===== config.mk =====
export PLATFORM = asap7
export DESIGN_NAME = signal_trigger_generator
export DESIGN_NICKNAME = d
export VERILOG_FILES = /design/src/rtl/signal_trigger_generator.sv
export SDC_FILE = /design/constraint.sdc
export NUM_CORES = 1
export LEC_CHECK = 0
export BUFFER_PORTS_ARGS = -buffer_cell BUFx2_ASAP7_75t_R
export CAP_MARGIN = 0
export CORE_MARGIN = 1.5
export CORE_UTILIZATION = 40
export CORNER = BC
export DETAILED_ROUTE_END_ITERATION = 10
export PLACE_DENSITY = 0.64
export SYNTH_ARGS = -nofsm -noshare
export SYNTH_HDL_FRONTEND = slang
export SYNTH_SLANG_ARGS = --single-unit

===== constraint.sdc =====
# times in ps, capacitances in fF
create_clock -name clk -period 200 [get_ports clk]
set_input_delay 10 -clock clk [delete_from_list [all_inputs] [get_ports clk]]
set_output_delay 10 -clock clk [all_outputs]
set_load 1 [all_outputs]

===== src/rtl/signal_trigger_generator.sv =====
// rtl/signal_trigger_generator.sv - periodic trigger pulse source
// Emits a PULSE_WIDTH-cycle pulse every DELAY cycles, with pause, restart, one-shot and a pulse counter.
module signal_trigger_generator #(
   parameter int DELAY       = 10,
   parameter int PULSE_WIDTH = 1,
   parameter int COUNT_W     = 16,
   localparam int PH_W       = ($clog2(DELAY) < 1) ? 1 : $clog2(DELAY)
) (
   input  logic               clk,
   input  logic               rst_n,
   input  logic               enable,
   input  logic               restart,
   input  logic               one_shot,
   output logic               trigger,
   output logic [PH_W-1:0]    phase,
   output logic [COUNT_W-1:0] pulse_count,
   output logic               done
);

   localparam int WC_W = ($clog2(PULSE_WIDTH) < 1) ? 1 : $clog2(PULSE_WIDTH);
   localparam logic [PH_W-1:0] LP_LAST_PHASE = PH_W'(DELAY - 1);
   localparam logic [WC_W-1:0] LP_WIDTH_INIT = WC_W'(PULSE_WIDTH - 1);

   generate
      if (DELAY < 2 || PULSE_WIDTH < 1 || PULSE_WIDTH > DELAY - 1) begin : g_bad_params
         $error("signal_trigger_generator: illegal DELAY/PULSE_WIDTH");
      end
   endgenerate

   logic               r_trigger;
   logic [PH_W-1:0]    r_phase;
   logic [COUNT_W-1:0] r_pulse_count;
   logic               r_done;
   logic [WC_W-1:0]    r_width_cnt;
   logic               w_advance;
   logic               w_wrap;

   assign w_advance = enable && !r_done;
   assign w_wrap    = w_advance && (r_phase == LP_LAST_PHASE);

   always_ff @(posedge clk or negedge rst_n) begin
      if (!rst_n) begin
         r_trigger     <= 1'b0;
         r_phase       <= '0;
         r_pulse_count <= '0;
         r_done        <= 1'b0;
         r_width_cnt   <= '0;
      end else if (restart) begin
         // pulse_count deliberately survives a restart
         r_trigger   <= 1'b0;
         r_phase     <= '0;
         r_done      <= 1'b0;
         r_width_cnt <= '0;
      end else if (w_wrap) begin
         r_trigger     <= 1'b1;
         r_phase       <= '0;
         r_width_cnt   <= LP_WIDTH_INIT;
         r_pulse_count <= r_pulse_count + 1'b1;
         if (one_shot) begin
            r_done <= 1'b1;
         end
      end else begin
         if (w_advance) begin
            r_phase <= r_phase + 1'b1;
         end
         // a pulse in flight finishes even while paused
         if (r_width_cnt != '0) begin
            r_width_cnt <= r_width_cnt - 1'b1;
         end else begin
            r_trigger <= 1'b0;
         end
      end
   end

   assign trigger     = r_trigger;
   assign phase       = r_phase;
   assign pulse_count = r_pulse_count;
   assign done        = r_done;

endmodule


**After elaboration in Yosys (flattened, before gate mapping)**

Cells that the tools add are included.

- $add $sub $neg: 3
- Eq/ne operators: 2
- Reductions and logical operators: 8
- Multiplexer cells: 12
- Bitwise operators: 1

Operators by type and width:

| cell | count |
|---|---|
| $add A16 B1 Y16 const B | 1 |
| $mux W4 | 3 |
| $mux W1 | 9 |
| $add A4 B1 Y4 const B | 1 |
| $eq A4 B4 Y1 const B | 1 |
| $reduce_and A2 Y1 | 2 |
| $reduce_bool A2 Y1 | 2 |
| $ne A3 B2 Y1 const B | 1 |
| $reduce_bool A3 Y1 | 1 |
| $logic_and A1 B1 Y1 | 2 |
| $logic_not A1 Y1 | 1 |
| $not A1 Y1 | 1 |
| $sub A1 B1 Y1 const B | 1 |

- Register bits: 23
- Output and inout port bits: 22
- Word-level logic and storage cells: 31

**Depth between registers and ports, before layout**

Gate-level depths: netlist of run 1.

- Depth after elaboration: 5
- Depth in mapped cells: 7

**Worst setup path before layout of run 1**

No wires, ideal clock.

- Path kind: reg2reg
- From: register r_pulse_count[0] (netlist: pulse_count[0])
- To: register r_pulse_count[10] (netlist: pulse_count[10])
- Required time: 184.8 ps
- Buffers on the path: 0
- Slack: 1.5 ps
- Arrival: 183.2 ps
- Cell stages (with the launch flop): 5
- Clock period less this slack: 198.5 ps
- Path through: DFFASRHQNx1 OR4x1 OR5x2 OR5x1 XNOR2x1

- Cells in the longest elaborated chain, start to end: 1

Ends and longest elaborated chain:

| item | RTL line | text |
|---|---|---|
| start, declared | 32 | `logic [COUNT_W-1:0] r_pulse_count;` |
| start signal, assigned | 58 | `r_pulse_count <= r_pulse_count + 1'b1;` |
| $add A16 B1 Y16 | 58 |  |

Every way passes these cells.
A chain may end at the register's enable or synchronous reset.

**Final worst setup path of run 1**

- From: register r_pulse_count[0] (netlist: pulse_count[0])
- To: register r_pulse_count[13] (netlist: pulse_count[13])

Same word-level chain as after synthesis.

==> results of run 1 <==
[worst register-to-register path, stage delays in order (launching register included)]
cell and delay, ps:
DFFASRHQNx1 47, OR4x1 35, OR5x2 50, OR5x1 39, XNOR2x1 10
[worst max-delay path by stage]
stage	end	depth (start not counted)
2_1_floorplan	pulse_count[10]	4
3_5_place_dp	pulse_count[12]	4
4_1_cts	pulse_count[12]	4
6_report	pulse_count[13]	4
5_1_grt	pulse_count[10]	4
3_3_place_gp	pulse_count[15]	4
[sequential cells by signal (all words and copies together), names as in the netlist]
signal and count:
trigger 1, phase 4, done 1, pulse_count 16
[placed cells by master (no fill, tap or decap)]
master / count
AND2x2: 2
OR3x1: 4
INVx4: 1
OA21x2: 2
BUFx3: 7
AND5x1: 1
OR5x1: 7
TIEHIx1: 22
NAND2x1: 3
BUFx8: 1
BUFx2: 32
NOR2x1: 3
DFFASRHQNx1: 22
OR4x2: 4
AOI21x1: 1
AND3x1: 1
BUFx6f: 1
INVx1: 21
AO21x1: 2
OR3x4: 2
INVx2: 1
XNOR2x2: 8
OR4x1: 6
XNOR2x1: 10
OR5x2: 1
[power by group through the flow]
| stage | clock network (mW) | registers (mW) | logic (mW) |
|---|---|---|---|
| 2_1_floorplan | 0 | 0.100 | 0.0184 |
| 3_3_place_gp | 0 | 0.100 | 0.0278 |
| 3_5_place_dp | 0 | 0.100 | 0.0280 |
| 4_1_cts | 0.0942 | 0.0969 | 0.0294 |
| 5_1_grt | 0.0973 | 0.0971 | 0.0312 |
| 6_report | 0.0925 | 0.0970 | 0.0295 |
[layer usage]
metal  routed length (um)  GRT usage  share of wire
M3                    161     0.0928           0.53
M4                     17     0.0169          0.056
M2                    112     0.0847           0.37
M7                      0          0              0
M6                      0          0              0
M5                     13     0.0132          0.043
[timing repair]
action	4_1_cts	5_1_grt
hold endpoints to repair	23	0
setup buffers	0	1
hold buffers	3	0
endpoints found under the setup margin	0	4
[per-stage QoR]
step / util / power (mW) / hold WS, ps
CTS: 0.546 / 0.220 / 2.52
global route: 0.548 / 0.226 / 1.89
detailed placement: 0.530 / 0.128 / 21.6
global placement: 0.530 / 0.128 / 21.5
floorplan: - / 0.119 / -6.90
finish: 0.548 / 0.219 / 2.82
[cell type report]
| type | count | share of cell area |
|---|---|---|
| flip-flops and latches | 22 | 0.378 |
| multi-input cells | 57 | 0.321 |
| repair buffers | 37 | 0.130 |
| well taps | 46 | 0.0608 |
| inverters | 23 | 0.0483 |
| tie cells | 22 | 0.0437 |
| clock buffers | 4 | 0.0179 |
[cells by family after synthesis]
| family | count (synthesis) | synth area share |
|---|---|---|
| XOR/XNOR | 18 | 0.178 |
| AO/OA/AOI/OAI | 5 | 0.0291 |
| other | 1 | 0.00257 |
| flip-flops | 22 | 0.489 |
| buffers and inverters | 28 | 0.0932 |
| AND/OR/NAND/NOR | 34 | 0.208 |
==> results.md, run 1 <==
- Largest net degree at the start of global routing: 23
- Worst R2R End: pulse_count[13]
- Power Density: 9930 nW/um2
- CP required: 222 ps
- I/O Pins: 27
- DR DRC count: 0
- Worst EP arrival: ~220 ps
- Synth top area share: 0.489
- Skew final: between 2 and 3 ps
- Pleak: 11.4 nW
- Peak VDD IR: 3.57 mV
- Fin. Hold Viols: 0
- First-pass GRT wire length: ~500 um
- First-iteration detailed-routing DRC count: 8
- Die Y: between 9 and 10 um
- Die width: 9.53 um
- Top_reg_cell synth: DFFASRHQNx1
- Cell Count, Final, Fillers Out: 211
- Worst-Skew Late Latency: 35 ps
- CP peak stage delay: 50 ps
- Final period util: 0.971
- Hold endpoint: done
- Internal power: 150 uW
- Final slew viol count: 0
- Register area: between 8 and 9 um2
- RR Startpoint: pulse_count[0]
- Yosys top cell by area: DFFASRHQNx1
- Net Sw Frac: 0.315
- RSZ-0062 raised after global routing: no
- Final TNS setup: 0 ps
- Grt ovf: 0
- Flop-to-flop setup slack: 6 ps
- # port buffers: 26
- Share of post-route cells with drive strength above 1: 0.376
- Pre-CTS setup slack: just over 8 ps
- Multi-input logic area: 7.07 um2
- Drt first pass iters: 3
- P_sw: 69.0 uW
- Fmax: 5150 MHz
- Crit-path max FO: 8
- # rows: 23
- #FFs+latches synth: 22
- Cts bufs inserted: 3
- Buf/Inv on CP: 0
- Vias in the first global route: 1150
- CP Capture Type: register
- CP top delay family: simple AND/OR/NAND/NOR gates
- Sequential share of the synthesized area: 0.489
- WS Path Type: reg2reg
- Final Net Count: around 170
- DP HPWL: 240 um
- Diode count: 0
- Hold depth: 3
- Avg WL per Cell: 1.45 um
- Post-DRT Antenna Nets: 0
- Final setup vio count: 0
- Placed cells: ~200
- Post-Synthesis Cells: 108
- Flop pwr share: 0.443
- Worst-path clk slew: around 27 ps
- Clk sink count: 22
- Worst Reg-to-Reg Cells: 4
- Placer congestion estimate: 0.487
- Count leader, synth: DFFASRHQNx1
- Clock Tree Root: BUFx2
- Slowest stage cell, crit path: OR5x2
- Fin area: 22.0 um2
- Full die area: roughly 90 um2
- Setup crit start: pulse_count[0]
- Most instantiated cells after synthesis: DFFASRHQNx1, INVx1, XNOR2x1, XNOR2x2, OR5x1
- Status: finished clean
- Pin slew with the least headroom to its limit: slightly above 70 ps
- Post-synthesis async set-or-reset flop share: 1.00
- Min Tclk post-route: 194 ps
- Tot GR Track Use: 0.0429
- Cts repair resizes: 0
- Worst path cell trace: OR4x1 > OR5x2 > OR5x1 > XNOR2x1
- Max-Cap Viols: 0
- Core ar.: 40.2 um2
- Hold WC Path Type: in2reg
- DRT Wirelength: 305 um
- Library cells used by synthesis: 24
- Max-slew headroom: 0.778
- Clock Power Share: 0.423
- Fillers: between 200 and 250
- TritonCTS clock tree: built
- Critical Path Source Type: register
- Maximum clock path buffer count: 2
- Synth warn: 1
- Via density: about 5.4
- Initial core utilization: 0.424
- H-tree depth: 1
- Final worst setup slack: 5.75 ps
- Area grow syn2layout: 29.3%
- Comb pwr share: 0.135
- Detailed-route via count: ~1.1k
- Ranking of synthesized cells by area: DFFASRHQNx1, XNOR2x1, XNOR2x2
- Hold Startpoint: one_shot
- Syn avg cell area: 0.158 um2
- Placed inst area: approximately 21 um2
- Post-Syn Area: ~17 um2
Note: power is estimated with default switching activity, not from simulation.
==> run 2: changes to the inputs <==
- MAX_ROUTING_LAYER: unset -> M5
==> run 2 against run 1 <==
- register-to-register slack got worse by 2 ps
- worst hold slack improved by 0.93 ps
- critical path type unchanged
- sequential cell count did not move
- cell area fell by 1.2%
- final cell count fell by 0.95%
- critical endpoint is now pulse_count[12]
- via count fell by 2.5%
- combinational power barely moved
- clock-buffer cell count fell by 1
- die area did not move
- core utilization fell by 0.65 points
==> results.md, run 2 (synthesized netlist as in run 1, its figures left out) <==
- Min Tclk post-route: 197 ps
- I/O Pins: 27
- Final setup vio count: 0
- Die width: about 9.5 um
- Pre-CTS setup slack: 7.83 ps
- Clock Tree Root: BUFx2
- DR DRC count: 0
- Pleak: between 10 and 15 nW
- Peak VDD IR: 3.49 mV
- RSZ-0062 raised after global routing: no
- Leading cell type in the layout, fill and taps excluded: BUFx2
- Status: finished clean
- Pin slew with the least headroom to its limit: approximately 70 ps
- TritonCTS clock tree: built
- # rows: 23
- First-pass GRT wire length: 491 um
- Power Density: 8850 nW/um2
- Fin Hold WS: 3.75 ps
- Cts bufs inserted: 3
- Final worst setup slack: 3.36 ps
- Post-DRT Antenna Nets: 0
- First-iteration detailed-routing DRC count: 20
- CP Capture Type: register
- Max-Cap Viols: 0
- Final period util: 0.983
- Diode count: 0
- Fin. Hold Viols: 0
- WS Path Type: reg2reg
- Skew final: 2.76 ps
- Hold WC Path Type: in2async
- Vias in the first global route: 1132
- Worst-path clk slew: 25 ps
- Final Net Count: 170
- Placer congestion estimate: about 0.55
- Final TNS setup: 0 ps
- CP required: 221 ps
- Max FFs per register: 16
- Fmax: 5090 MHz
- Share of post-route cells with drive strength above 1: 0.368
- Final core occ: 0.541
- Drt first pass iters: 2
- Fillers: 235
- Full die area: 90.8 um2
- Initial core utilization: 0.424
- Cts repair resizes: 0
- Clk sink count: 22
- Tot GR Track Use: 0.0548
- Via density: 5.33
- Detailed-route via count: 1114
- Worst-Skew Late Latency: 34 ps
- Critical Path Source Type: register
- Crit-path max FO: 8
- Final slew viol count: 0
- H-tree depth: 1
- Grt ovf: 0
- Largest net degree at the start of global routing: 23
- # port buffers: 26
- Commonest cells after routing, fill and taps aside: BUFx2, DFFASRHQNx1, TIEHIx1
- Die Y: 9.53 um
- Avg WL per Cell: 1.42 um
- DRT Wirelength: 297 um
- Core ar.: 40.2 um2
- Worst EP arrival: about 220 ps
- Maximum clock path buffer count: 2
- Total power: 193 uW
- Max-slew headroom: 0.781
- Area grow syn2layout: 27.8%
- DP HPWL: 236 um
-- run 2: cell count changes in the layout (fill, tap and decap cells not counted), sizes merged --
cell,before,now
BUF,41,39
-- run 2: critical path: stages, from the launching register on --
cell and delay, ps:
DFFASRHQNx1 46, OR4x1 37, OR5x2 50, OR5x1 39, XNOR2x1 11
-- run 2: layout make-up --
type | instances | area (um2) | area share
Sequential cell | 22 | 8.34 | 0.383
Multi-Input combinational cell | 57 | 7.07 | 0.325
Timing Repair Buffer | 36 | 2.78 | 0.128
Tap cell | 46 | 1.34 | 0.0616
Inverter | 23 | 1.06 | 0.0489
Tie cell | 22 | 0.962 | 0.0442
Clock buffer | 3 | 0.219 | 0.0100
-- run 2: path summary, 6_finish.rpt --
kind / from / end / slack, ps / cells after the start
worst max-delay path: pulse_count[3] / pulse_count[12] / 3 / 4
worst min-delay path: rst_n / pulse_count[13] / 4 / 3
worst max register to register: pulse_count[3] / pulse_count[12] / 3 / 4
worst min register to register: pulse_count[15] / pulse_count[15] / 42 / 2
max in group asynchronous: rst_n / phase[3] / 179 / 3
min in group clk: one_shot / done / 4 / 3
-- run 2: metrics by stage --
step | std cells | cell area [um2]
finish | 209 | 21.8
global placement | 203 | 21.3
detailed placement | 203 | 21.3
floorplan | 129 | 18.0
global route | 209 | 21.8
CTS | 209 | 21.8
-- run 2: report_power, final --
| group | internal, mW | leakage (nW) | total, mW | switching, mW |
|---|---|---|---|---|
| clock network | 0.0206 | 0.130 | 0.0667 | 0.0460 |
| logic | 0.0116 | 8.78 | 0.0293 | 0.0177 |
| registers | 0.0953 | 2.23 | 0.0969 | 0.00156 |
| total | 0.128 | 11.1 | 0.193 | 0.0653 |
-- run 2: layer usage --
metal  vias to the layer above  global-route usage  wire length (um)
M1                         428                   -                 -
M2                         628              0.0831               113
M3                          41              0.0876               150
M4                          17              0.0160                15
M5                           0              0.0180                17
M6                           0                   -                 0
M7                           -                   -                 0
-- run 2: timing repair --
item                      CTS  global route
setup buffers               0             0
hold endpoints to repair   23             0
hold buffers                3             0
